**config.mk**
```make
export PLATFORM = ihp-sg13g2
export DESIGN_NAME = joypad_poller
export DESIGN_NICKNAME = d
export VERILOG_FILES = /design/src/rtl/joypad_poller.sv
export SDC_FILE = /design/constraint.sdc
export NUM_CORES = 1
export LEC_CHECK = 0
export ABC_CLOCK_PERIOD_IN_PS = 1400
export BUFFER_PORTS_ARGS = -buffer_cell sg13g2_buf_2
export CAP_MARGIN = 20
export CORE_MARGIN = 22
export CORE_UTILIZATION = 39
export DETAILED_ROUTE_END_ITERATION = 12
export GPL_TIMING_DRIVEN = 1
export PLACE_DENSITY = 0.69
export SKIP_LAST_GASP = 1
export SYNTH_ARGS = -nofsm -noshare
export SYNTH_HDL_FRONTEND = slang
export SYNTH_SLANG_ARGS = --single-unit
```
**constraint.sdc**
```tcl
create_clock -name clk -period 1.4 [get_ports clk]
set_input_delay 0.21 -clock clk [delete_from_list [all_inputs] [get_ports clk]]
set_output_delay 0.21 -clock clk [all_outputs]
set_load 0.02 [all_outputs]
```
**src/rtl/joypad_poller.sv**
```systemverilog
// Polls nes_bridge at a fixed rate, latches completed samples as active-high buttons,
// and keeps sticky press/release flags with a maskable level interrupt.
module joypad_poller #(
    parameter int unsigned POLL_PERIOD = 833_333,
    parameter int unsigned TIMEOUT     = 2_000_000
) (
    input  logic        clk,
    input  logic        rst_n,
    output logic        bridge_start_o,
    output logic [1:0]  bridge_addr_o,
    input  logic [7:0]  bridge_rdata_i,
    input  logic [1:0]  bus_addr_i,
    input  logic        bus_wen_i,
    input  logic [7:0]  bus_wdata_i,
    output logic [31:0] bus_rdata_o,
    output logic        irq_o
);

    localparam int unsigned PW = (POLL_PERIOD > 2) ? $clog2(POLL_PERIOD) : 1;
    localparam int unsigned TW = (TIMEOUT > 2) ? $clog2(TIMEOUT) : 1;
    localparam logic [PW-1:0] PERIOD_RELOAD = PW'(POLL_PERIOD - 1);
    localparam logic [TW-1:0] TO_LAST       = TW'(TIMEOUT - 1);

    localparam logic [1:0] A_READY = 2'b00;
    localparam logic [1:0] A_VALID = 2'b01;
    localparam logic [1:0] A_JOY   = 2'b10;

    typedef enum logic [2:0] {
        S_WAIT,
        S_REQ,
        S_BUSY,
        S_CHECK,
        S_LATCH
    } state_e;

    state_e        state_q, state_d;
    logic [PW-1:0] period_q, period_d;
    logic [TW-1:0] to_q, to_d;
    logic          blank_q, blank_d;
    logic [7:0]    buttons_q, buttons_d;
    logic          have_q, have_d;
    logic          err_q, err_d;
    logic [7:0]    press_q, press_d;
    logic [7:0]    rel_q, rel_d;
    logic [2:0]    ctrl_q, ctrl_d;
    logic          irq_q, irq_d;
    logic [1:0]    addr_q, addr_d;

    logic          start;
    logic [7:0]    new_btn;
    logic [7:0]    press_set, rel_set;
    logic [7:0]    press_clr, rel_clr;
    logic          wr_status, wr_press, wr_rel, wr_ctrl;

    assign wr_status = bus_wen_i && (bus_addr_i == 2'd0);
    assign wr_press  = bus_wen_i && (bus_addr_i == 2'd1);
    assign wr_rel    = bus_wen_i && (bus_addr_i == 2'd2);
    assign wr_ctrl   = bus_wen_i && (bus_addr_i == 2'd3);

    always_comb begin
        state_d   = state_q;
        period_d  = period_q;
        to_d      = to_q;
        blank_d   = blank_q;
        buttons_d = buttons_q;
        have_d    = have_q;
        err_d     = err_q;
        press_set = '0;
        rel_set   = '0;
        start     = 1'b0;
        new_btn   = ~bridge_rdata_i;

        // Clear is applied first so a timeout raised in the same cycle wins.
        if (wr_status && bus_wdata_i[1]) begin
            err_d = 1'b0;
        end

        case (state_q)
            S_WAIT: begin
                to_d = '0;
                if (!ctrl_q[0]) begin
                    period_d = PERIOD_RELOAD;
                end else if (period_q == '0) begin
                    period_d = PERIOD_RELOAD;
                    state_d  = S_REQ;
                end else begin
                    period_d = period_q - 1'b1;
                end
            end
            S_REQ: begin
                if (bridge_rdata_i[0]) begin
                    start   = 1'b1;
                    to_d    = '0;
                    blank_d = 1'b1;
                    state_d = S_BUSY;
                end else if (to_q == TO_LAST) begin
                    err_d   = 1'b1;
                    state_d = S_WAIT;
                end else begin
                    to_d = to_q + 1'b1;
                end
            end
            S_BUSY: begin
                // Ready is ignored on the first cycle; the bridge has not yet dropped it.
                if (!blank_q && bridge_rdata_i[0]) begin
                    state_d = S_CHECK;
                end else if (to_q == TO_LAST) begin
                    err_d   = 1'b1;
                    state_d = S_WAIT;
                end else begin
                    to_d    = to_q + 1'b1;
                    blank_d = 1'b0;
                end
            end
            S_CHECK: begin
                state_d = bridge_rdata_i[0] ? S_LATCH : S_WAIT;
            end
            S_LATCH: begin
                if (have_q) begin
                    press_set = new_btn & ~buttons_q;
                    rel_set   = ~new_btn & buttons_q;
                end
                buttons_d = new_btn;
                have_d    = 1'b1;
                state_d   = S_WAIT;
            end
            default: begin
                state_d = S_WAIT;
            end
        endcase

        press_clr = wr_press ? bus_wdata_i : '0;
        rel_clr   = wr_rel ? bus_wdata_i : '0;
        press_d   = (press_q & ~press_clr) | press_set;
        rel_d     = (rel_q & ~rel_clr) | rel_set;
        ctrl_d    = wr_ctrl ? bus_wdata_i[2:0] : ctrl_q;
        irq_d     = ((|press_q) & ctrl_q[1]) | ((|rel_q) & ctrl_q[2]);

        case (state_d)
            S_CHECK: addr_d = A_VALID;
            S_LATCH: addr_d = A_JOY;
            default: addr_d = A_READY;
        endcase
    end

    always_ff @(posedge clk or negedge rst_n) begin
        if (!rst_n) begin
            state_q   <= S_WAIT;
            period_q  <= PERIOD_RELOAD;
            to_q      <= '0;
            blank_q   <= 1'b0;
            buttons_q <= '0;
            have_q    <= 1'b0;
            err_q     <= 1'b0;
            press_q   <= '0;
            rel_q     <= '0;
            ctrl_q    <= '0;
            irq_q     <= 1'b0;
            addr_q    <= A_READY;
        end else begin
            state_q   <= state_d;
            period_q  <= period_d;
            to_q      <= to_d;
            blank_q   <= blank_d;
            buttons_q <= buttons_d;
            have_q    <= have_d;
            err_q     <= err_d;
            press_q   <= press_d;
            rel_q     <= rel_d;
            ctrl_q    <= ctrl_d;
            irq_q     <= irq_d;
            addr_q    <= addr_d;
        end
    end

    assign bridge_start_o = start;
    assign bridge_addr_o  = addr_q;
    assign irq_o          = irq_q;

    always_comb begin
        bus_rdata_o = '0;
        case (bus_addr_i)
            2'd0: bus_rdata_o = {21'd0, (state_q != S_WAIT), err_q, have_q, buttons_q};
            2'd1: bus_rdata_o = {24'd0, press_q};
            2'd2: bus_rdata_o = {24'd0, rel_q};
            default: bus_rdata_o = {29'd0, ctrl_q};
        endcase
    end

endmodule

```
==> impl_metrics.toml, run 1 <==
[die]
die_height_um = 184.4
floorplan.die.width_um = 184.4
num_tap_cells = 0
core-area_mm2 = 0.01907
io_pins = 57
die-area_mm2 = 0.03400
initial_utilization = 0.4031
row_count = 36

[global_routing]
global_route.usage.total = 0.05805
initial_antenna_violation_count = 0
grt_pass1_wl_um = 22880
grt_remaining_overflow = 0
largest_net_degree_at_the_start_of_global_routing = 17
first_global_vias = 3683

[timing]
maxClockFrequency_mhz = 767.4
fin_setup_tns_ns = 0
pins_over_their_fanout_limit = 1
fin_ws_ns = 0.09692
slew_headroom = 0.8490
setup_repair_after_global_routing_missed_its_margin = "no"
slew_viol_final = 0
min_cycle_time_layout_ns = 1.303
layout_worst_path_cycle_share = 0.9308
tightest_slew_ns = 0.3787
final-hold-violation-count = 0
setup_violations = 0
hold_ws_ns = 0.08507
worst_clock_skew_ns = 0.005322

[clock_network]
number_of_buffers_inserted_during_clock_tree_synthesis = 17
clk_latency_ns = 0.29
cts.root.buffer_cell = "sg13g2_buf_8"
h_tree_levels = 4
tritoncts = "built"
cts_sinks = 76
buffer_depth_of_the_longest_clock_path = 2
worst_setup_hold_path_clk_slew_ns = 0.03

[synth]
synth_area_per_cell_um2 = 15.28
synth.cell_area_mm2 = 0.007688
dominantRegCellSynth = "sg13g2_dfrbpq_1"
yosysSeqAreaShare = 0.4843
synth_cell_type_count = 34
ys_warn_count = 1
post_synth_inst_count = 503
synth.ff_latch_count = 76

[route]
routed-via-count = 3667
drt_first_pass_iters = 4
route.detailed.wl_per_inst_um = 25.46
detail_route.wirelength_um = 14510
vias_per_cell = 6.433
post-route-drc-count = 0
antenna_violating_nets_post_route = 0
drt_iter0_drc = 200

[power]
vdd_drop_max_mv = 8.612
pwr_density_cell_mw_per_mm2 = 812.7
cellLeakagePower_uw = 0.6963

[critical_path]
timing_worst_setup_path_type = "reg -> reg"
cp_max_fo = 6
critical_path.endpoint_type = "flop"
critical_path.startpoint_type = "flop"
worst-endpoint-required_ns = 1.56
cp_data_arrival_time_ns = 1.47

[placement]
detailedPlacementHpwl_um = 11310
placed_inst_area_mm2 = 0.008045
number_of_port_buffers = 35
routabilityCongestion = 0.5071
dp_worst_setup_slack_ns = 0.1436

[outcome]
violations = "max-fanout violations"
status = "finished, violations left"

[cells_and_area]
diodes = 0
final_util = 0.4632
drive_gt1_frac = 0.1175
areaGrowthSynthToFinish_pct = 14.92
fin_nets = 589
final.fill_count = 1090
stdcell_area_mm2 = 0.008834

[job]
timing.max_cap.violations = 0

[hold_path]
worstHoldPathType = "in -> reg"
power breakdown:
part	internal, µW	total [µW]	switching [µW]
sequential	3370	3540	178
combinational	463	1210	746
clock	1710	2430	711
total	5540	7180	1640
sequential cells by signal, indices dropped and copies added, names as in the netlist:
| name | cells |
|---|---|
| bridge_addr_o | 2 |
| rel_q | 8 |
| state_q | 2 |
| err_q | 1 |
| buttons_q | 8 |
| press_q | 8 |
| period_q | 20 |
| to_q | 21 |
| irq_o | 1 |
| have_q | 1 |
| ctrl_q | 3 |
| blank_q | 1 |
per-layer routing:
metal / vias up / wire (µm) / track usage
Metal1: 1893 / - / -
Metal5: - / 0 / 0
Metal2: 1676 / 7471 / 0.1422
Metal4: 0 / 541 / 0.001334
Metal3: 98 / 6498 / 0.09422
cells in the mapped netlist (3+ instances only):
| library cell | n | area share |
|---|---|---|
| sg13g2_nand2_1 | 66 | 0.062 |
| sg13g2_a21o_1 | 21 | 0.035 |
| sg13g2_inv_1 | 21 | 0.015 |
| sg13g2_buf_1 | 42 | 0.040 |
| sg13g2_mux4_1 | 3 | 0.015 |
| sg13g2_nor2b_1 | 10 | 0.012 |
| sg13g2_nor4_1 | 12 | 0.017 |
| sg13g2_a22oi_1 | 4 | 0.0056 |
| sg13g2_nor3_1 | 18 | 0.021 |
| sg13g2_buf_4 | 4 | 0.0076 |
| sg13g2_or3_1 | 6 | 0.0099 |
| sg13g2_o21ai_1 | 73 | 0.086 |
| sg13g2_nor2_1 | 23 | 0.022 |
| sg13g2_a21oi_1 | 23 | 0.027 |
| sg13g2_xor2_1 | 5 | 0.0094 |
| sg13g2_nand3b_1 | 4 | 0.0066 |
| sg13g2_and2_1 | 13 | 0.015 |
| sg13g2_buf_2 | 11 | 0.013 |
| sg13g2_mux2_1 | 3 | 0.0071 |
| sg13g2_nand4_1 | 14 | 0.020 |
| sg13g2_nand2b_1 | 6 | 0.0071 |
| sg13g2_dfrbpq_1 | 76 | 0.48 |
| sg13g2_nand3_1 | 26 | 0.031 |
| sg13g2_and3_1 | 3 | 0.0050 |
| sg13g2_or2_1 | 5 | 0.0059 |
cells by family after synthesis:
group / count (synthesis) / synth area share
and+or+nand+nor: 215 / 0.2528
AOI/OAI and AO/OA: 121 / 0.1536
buffers and inverters: 78 / 0.07505
DFF: 76 / 0.4843
xor gates and xnor gates: 6 / 0.01133
muxes: 6 / 0.02195
other: 1 / 0.0009441
area by class of cell:
type                            instances  area, µm²  share of cell area
Sequential cell                        76       3723              0.4214
Timing Repair Buffer                   83      684.0             0.07743
Clock inverter                          4      21.77            0.002465
Multi-Input combinational cell        348       3389              0.3837
Tie cell                               21      152.4             0.01725
Inverter                               21      114.3             0.01294
Clock buffer                           17      749.3             0.08482
what timing repair did:
action                                  in CTS  in global routing
endpoints found under the setup margin       2                  2
endpoints found under the hold margin        0                  0
setup buffers                                0                  1
resized for setup                            2                  1
hold buffers                                 0                  0
pin swaps                                    0                  2
path summary, 6_finish.rpt:
kind	end	cells past startpoint	from	slack, ns
min in group asynchronous	buttons_q[4]	1	rst_n	0.18
hold reg to reg	err_q	2	err_q	0.30
setup reg to reg	to_q[11]	5	to_q[0]	0.1
setup / recovery	to_q[11]	5	to_q[0]	0.1
hold / removal	buttons_q[5]	2	bridge_rdata_i[5]	0.09
max in group asynchronous	ctrl_q[1]	3	rst_n	0.78
worst max-delay path, cell delays in order, from the launching register on:
cell             delay (ns)
sg13g2_dfrbpq_1        0.23
sg13g2_nand3_1         0.20
sg13g2_nor4_1          0.36
sg13g2_nand4_1         0.20
sg13g2_xor2_1          0.13
sg13g2_nor2_1          0.06
metrics by stage:
| step | cells | total power (µW) |
|---|---|---|
| after global routing | 570 | 7470 |
| after detailed placement | 548 | 4748 |
| after CTS | 569 | 7204 |
| after floorplan | 523 | 4390 |
| final | 570 | 7180 |
| after global placement | 548 | 4702 |
cells in the final DEF (no fill, tap or decap), drive strengths merged, types with 2 or more instances in the layout:
| cell | instances |
|---|---|
| buf | 100 |
| dfrbpq | 76 |
| o21ai | 73 |
| nand2 | 66 |
| nand3 | 26 |
| inv | 25 |
| nor2 | 24 |
| a21oi | 23 |
| a21o | 21 |
| tielo | 21 |
| nor3 | 19 |
| nand4 | 14 |
| nor4 | 14 |
| and2 | 13 |
| nor2b | 11 |
| or3 | 7 |
| nand2b | 6 |
| or2 | 5 |
| xor2 | 5 |
| nand3b | 4 |
| a22oi | 4 |
| and3 | 3 |
| mux4 | 3 |
| mux2 | 3 |
| and4 | 2 |
No activity file was read; power rests on OpenSTA's default activity.
==> inputs of run 2 (changes only) <==
--- a/config.mk
+++ b/config.mk
@@ -13,6 +13,7 @@
 export DETAILED_ROUTE_END_ITERATION = 12
 export GPL_TIMING_DRIVEN = 1
 export PLACE_DENSITY = 0.69
+export REMOVE_ABC_BUFFERS = 1
 export SKIP_LAST_GASP = 1
 export SYNTH_ARGS = -nofsm -noshare
 export SYNTH_HDL_FRONTEND = slang
==> impl_metrics.toml, run 2 (synthesis results as in run 1) <==
[outcome]
status = "finished, violations left"
violations = "max-fanout violations"

[timing]
fin_setup_tns_ns = 0
final-hold-violation-count = 0
min_cycle_time_layout_ns = 1.327
tightest_slew_ns = 0.3055
setup_violations = 0
slew_headroom = 0.8781
slew_viol_final = 0
setup_repair_after_global_routing_missed_its_margin = "no"
layout_worst_path_cycle_share = 0.9477
worst_clock_skew_ns = 0.01255
pins_over_their_fanout_limit = 1
maxClockFrequency_mhz = 753.7

[clock_network]
tritoncts = "built"
buffer_depth_of_the_longest_clock_path = 2
clk_latency_ns = 0.30
worst_setup_hold_path_clk_slew_ns = 0.03
cts.root.buffer_cell = "sg13g2_buf_8"
number_of_buffers_inserted_during_clock_tree_synthesis = 17
cts_sinks = 76
h_tree_levels = 4

[die]
num_tap_cells = 0
die_height_um = 184.4
io_pins = 57
core-area_mm2 = 0.01907
initial_utilization = 0.4031
row_count = 36
floorplan.die.width_um = 184.4
die-area_mm2 = 0.03400

[critical_path]
r2r_end = "to_q[17]"
critical_path.endpoint_type = "output port"
critical_path.startpoint_type = "flop"
timing.critical_path.slowest_cell_delay_ns = 0.22
critPathBufInv = 3
worst-endpoint-required_ns = 1.19
cp_cell_sequence = "buf_1 > or3_2 > buf_4 > and2_1 > buf_2"
cp_data_arrival_time_ns = 1.12
cp_max_fo = 8
slowest_stage = "sg13g2_dfrbpq_1"
timing_worst_setup_path_type = "reg -> out"
setup.reg_to_reg.worst_slack_ns = 0.09
reg2reg_from = "to_q[1]"
worstSetupPathDepth = 5
r2r.worst_path.cells = 5
critical_path.top_delay_family = "buffers and inverters"

[route]
antenna_violating_nets_post_route = 0
route.detailed.wl_per_inst_um = 25.15
drt_first_pass_iters = 4
detail_route.wirelength_um = 14460
post-route-drc-count = 0
drt_iter0_drc = 180
vias_per_cell = 6.376
routed-via-count = 3666

[cells_and_area]
areaGrowthSynthToFinish_pct = 15.51
largest_reg_flops = 21
regMostFlops = "to_q"
finish.cell_count_without_fillers = 575
final_util = 0.4656
layout.cells.most_common_list = "76 x sg13g2_dfrbpq_1, 73 x sg13g2_o21ai_1, 66 x sg13g2_nand2_1"
stdcell_area_mm2 = 0.008880
drive_gt1_frac = 0.1113
largest_registers = "to_q: 21 flops, period_q: 20 flops"
final.fill_count = 1120
diodes = 0
final_common_cell = "sg13g2_dfrbpq_1"
fin_nets = 594

[global_routing]
initial_antenna_violation_count = 0
largest_net_degree_at_the_start_of_global_routing = 17
first_global_vias = 3652
global_route.usage.total = 0.05860
grt_remaining_overflow = 0
grt_pass1_wl_um = 22820

[power]
pwr_density_cell_mw_per_mm2 = 813.7
power.total_uw = 7225
cellLeakagePower_uw = 0.6886
vdd_drop_max_mv = 6.647

[placement]
detailedPlacementHpwl_um = 11340
routabilityCongestion = 0.5202
placed_inst_area_mm2 = 0.008092
placed_cells_incl_taps = 553
number_of_port_buffers = 35

[hold_path]
holdPathStages = 2
startpoint_of_the_tightest_hold_check_path = "bridge_rdata_i[4]"
worstHoldPathType = "in -> reg"
min_to = "buttons_q[4]"

[job]
timing.max_cap.violations = 0
run 2: worst max-delay path by stage:
stage / start / end / slack [ns]
6_report: state_q[0] / bus_rdata_o[10] / 0.07
5_1_grt: state_q[0] / bus_rdata_o[10] / 0.002
4_1_cts: state_q[0] / bus_rdata_o[10] / 0.05
3_5_place_dp: to_q[1] / to_q[17] / 0.13
3_3_place_gp: to_q[1] / to_q[18] / 0.16
2_1_floorplan: bridge_addr_o[1] / period_q[11] / 0.08
run 2: area by class of cell:
cell class,count,area (µm²),area share
tie,21,152.4,0.01716
clock buffer,17,749.3,0.08439
inverter,21,114.3,0.01287
timing repair buffer,88,736.6,0.08296
sequential,76,3723,0.4193
clock inverter,4,21.77,0.002452
multi-input combinational,348,3382,0.3809
run 2: timing repair:
action,in CTS,in global routing
setup buffers,1,0
hold buffers,0,0
resized for setup,3,0
endpoints found under the setup margin,1,0
run 2: where the power goes:
group / internal, µW / switching [µW]
registers: 3370 / 173
logic: 500 / 754
clock network: 1720 / 717
total: 5580 / 1640
run 2: per-stage QoR:
step	setup slack [ns]	hold WS, ns
after floorplan	0.08418	0.2616
after global placement	0.1593	0.2809
after detailed placement	0.1275	0.2860
after CTS	0.05159	0.05427
after global routing	0.001514	0.05950
final	0.07327	0.07393
run 2: layer usage:
metal | routed length [µm] | GRT usage | vias to the layer above
Metal4 | 466 | 0 | 2
Metal1 | - | - | 1902
Metal3 | 6183 | 0.09145 | 94
Metal5 | 12 | 0 | -
Metal2 | 7802 | 0.1497 | 1668
==> inputs of run 3 (changes only) <==
--- a/config.mk
+++ b/config.mk
@@ -5,7 +5,7 @@
 export SDC_FILE = /design/constraint.sdc
 export NUM_CORES = 1
 export LEC_CHECK = 0
-export ABC_CLOCK_PERIOD_IN_PS = 1400
+export ABC_CLOCK_PERIOD_IN_PS = 1700
 export BUFFER_PORTS_ARGS = -buffer_cell sg13g2_buf_2
 export CAP_MARGIN = 20
 export CORE_MARGIN = 22
==> constraint.sdc (replaced) <==
create_clock -name clk -period 1.7 [get_ports clk]
set_input_delay 0.255 -clock clk [delete_from_list [all_inputs] [get_ports clk]]
set_output_delay 0.255 -clock clk [all_outputs]
set_load 0.02 [all_outputs]
==> impl_metrics.toml, run 3 (synthesis results as in run 1) <==
[outcome]
status = "finished, violations left"
violations = "max-fanout violations"

[timing]
layout_worst_path_cycle_share = 0.8465
worst_clock_skew_ns = 0.008747
min_cycle_time_layout_ns = 1.439
tightest_slew_ns = 0.3768
setup_violations = 0
final-hold-violation-count = 0
fin_setup_tns_ns = 0
pins_over_their_fanout_limit = 1
setup_repair_after_global_routing_missed_its_margin = "no"
maxClockFrequency_mhz = 694.9
slew_viol_final = 0
slew_headroom = 0.8497

[power]
power_report.internal_total_uw = 4529
pwr_density_cell_mw_per_mm2 = 672.7
power_frac_comb = 0.161
cellLeakagePower_uw = 0.6941
switching_share = 0.2274
vdd_drop_max_mv = 11.54
p_sw_uw = 1333
share_seq_of_total_power = 0.498
power.clock.fraction = 0.341

[critical_path]
timing.critical_path.slowest_cell_delay_ns = 0.23
critical_path.startpoint_type = "flop"
cp_data_arrival_time_ns = 1.18
slowest_stage = "sg13g2_dfrbpq_1"
setup.reg_to_reg.worst_slack_ns = 0.31
cp_cell_sequence = "or3_1 > buf_1 > and2_1 > buf_2"
cp_max_fo = 7
timing_worst_setup_path_type = "reg -> out"
worst-endpoint-required_ns = 1.44
critical_path.endpoint_type = "output port"

[die]
die-area_mm2 = 0.03400
floorplan.die.width_um = 184.4
die_height_um = 184.4
io_pins = 57
num_tap_cells = 0
initial_utilization = 0.4031
core-area_mm2 = 0.01907
row_count = 36

[route]
routed-via-count = 3681
route.detailed.wl_per_inst_um = 26.31
antenna_violating_nets_post_route = 0
vias_per_cell = 6.609
drt_iter0_drc = 149
detail_route.wirelength_um = 14660
drt_first_pass_iters = 5
post-route-drc-count = 0

[clock_network]
worst_setup_hold_path_clk_slew_ns = 0.03
number_of_buffers_inserted_during_clock_tree_synthesis = 17
cts_setup_buffers = 0
tritoncts = "built"
cts_sinks = 76
clk_latency_ns = 0.29
buffer_depth_of_the_longest_clock_path = 2
cts.root.buffer_cell = "sg13g2_buf_8"
cts_repair_resize_count = 0
h_tree_levels = 4
cts_hold_buffers = 0

[global_routing]
grt_pass1_wl_um = 23210
global_route.usage.total = 0.05930
first_global_vias = 3645
largest_net_degree_at_the_start_of_global_routing = 17
initial_antenna_violation_count = 0
grt_remaining_overflow = 0

[cells_and_area]
layout.area.seq_mm2 = 0.003723
largest_registers = "to_q: 21 flops, period_q: 20 flops"
largest_reg_flops = 21
fin_nets = 576
finish.cell_count_without_fillers = 557
stdcell_area_mm2 = 0.008715
regMostFlops = "to_q"
area_occupied_by_multi_input_gates_mm2 = 0.003380
areaGrowthSynthToFinish_pct = 13.36
layout.cells.most_common_list = "76 x sg13g2_dfrbpq_1, 73 x sg13g2_o21ai_1, 66 x sg13g2_nand2_1"
final.fill_count = 1138
final_common_cell = "sg13g2_dfrbpq_1"
diodes = 0
drive_gt1_frac = 0.1059

[placement]
number_of_port_buffers = 35
routabilityCongestion = 0.5203
placed_cells_incl_taps = 536
placed_inst_area_mm2 = 0.007943
detailedPlacementHpwl_um = 11280

[job]
timing.max_cap.violations = 0

[hold_path]
worstHoldPathType = "in -> reg"
-- run 3: cell types whose count changed in the layout (fill, tap and decap cells not counted) --
| cell | change |
|---|---|
| sg13g2_buf_1 | -14 |
| sg13g2_buf_2 | -1 |
| sg13g2_buf_4 | -2 |
| sg13g2_buf_8 | -1 |
| sg13g2_or3_1 | +1 |
| sg13g2_or3_2 | -1 |
-- run 3: power by group through the flow --
stage	registers, µW	clock network, µW	logic (µW)
final	2920	2000	941
after global routing	2950	2100	1060
after CTS	2920	2020	944
after detailed placement	2940	0	938
after global placement	2930	0	915
after floorplan	2910	0	601
-- run 3: final timing paths --
check	start	end	cells after the start
max	state_q[1]	bus_rdata_o[10]	4
min	bridge_rdata_i[4]	buttons_q[4]	2
max reg2reg	to_q[0]	to_q[10]	6
min reg2reg	err_q	err_q	2
max in group asynchronous	rst_n	period_q[10]	3
min in group asynchronous	rst_n	to_q[3]	2
-- run 3: metrics by stage --
step / setup slack [ns] / power [µW] / hold WS [ns] / util
floorplan: 0.3842 / 3516 / 0.2616 / -
global placement: 0.3606 / 3850 / 0.2874 / 0.4165
detailed placement: 0.3236 / 3874 / 0.2790 / 0.4165
CTS: 0.2445 / 5888 / 0.1029 / 0.4569
global route: 0.1790 / 6099 / 0.09480 / 0.4569
finish: 0.2609 / 5863 / 0.1204 / 0.4569
-- run 3: area by class of cell --
type | instances | share of cell area
sequential | 76 | 0.4272
multi-input combinational | 348 | 0.3879
clock buffer | 17 | 0.08599
timing repair buffer | 70 | 0.06579
tie | 21 | 0.01749
inverter | 21 | 0.01312
clock inverter | 4 | 0.002498
-- run 3: routing by layer --
metal	track usage	routed length, µm
Metal2	0.1556	7991
Metal3	0.08899	6104
Metal4	0.0005338	560
Metal5	0	0
-- run 3: worst max-delay path, delay by kind of cell (launching register included) --
kind          cells  cell delay, ns
simple gates      2            0.35
buf+inv           2            0.31
flops             1            0.23
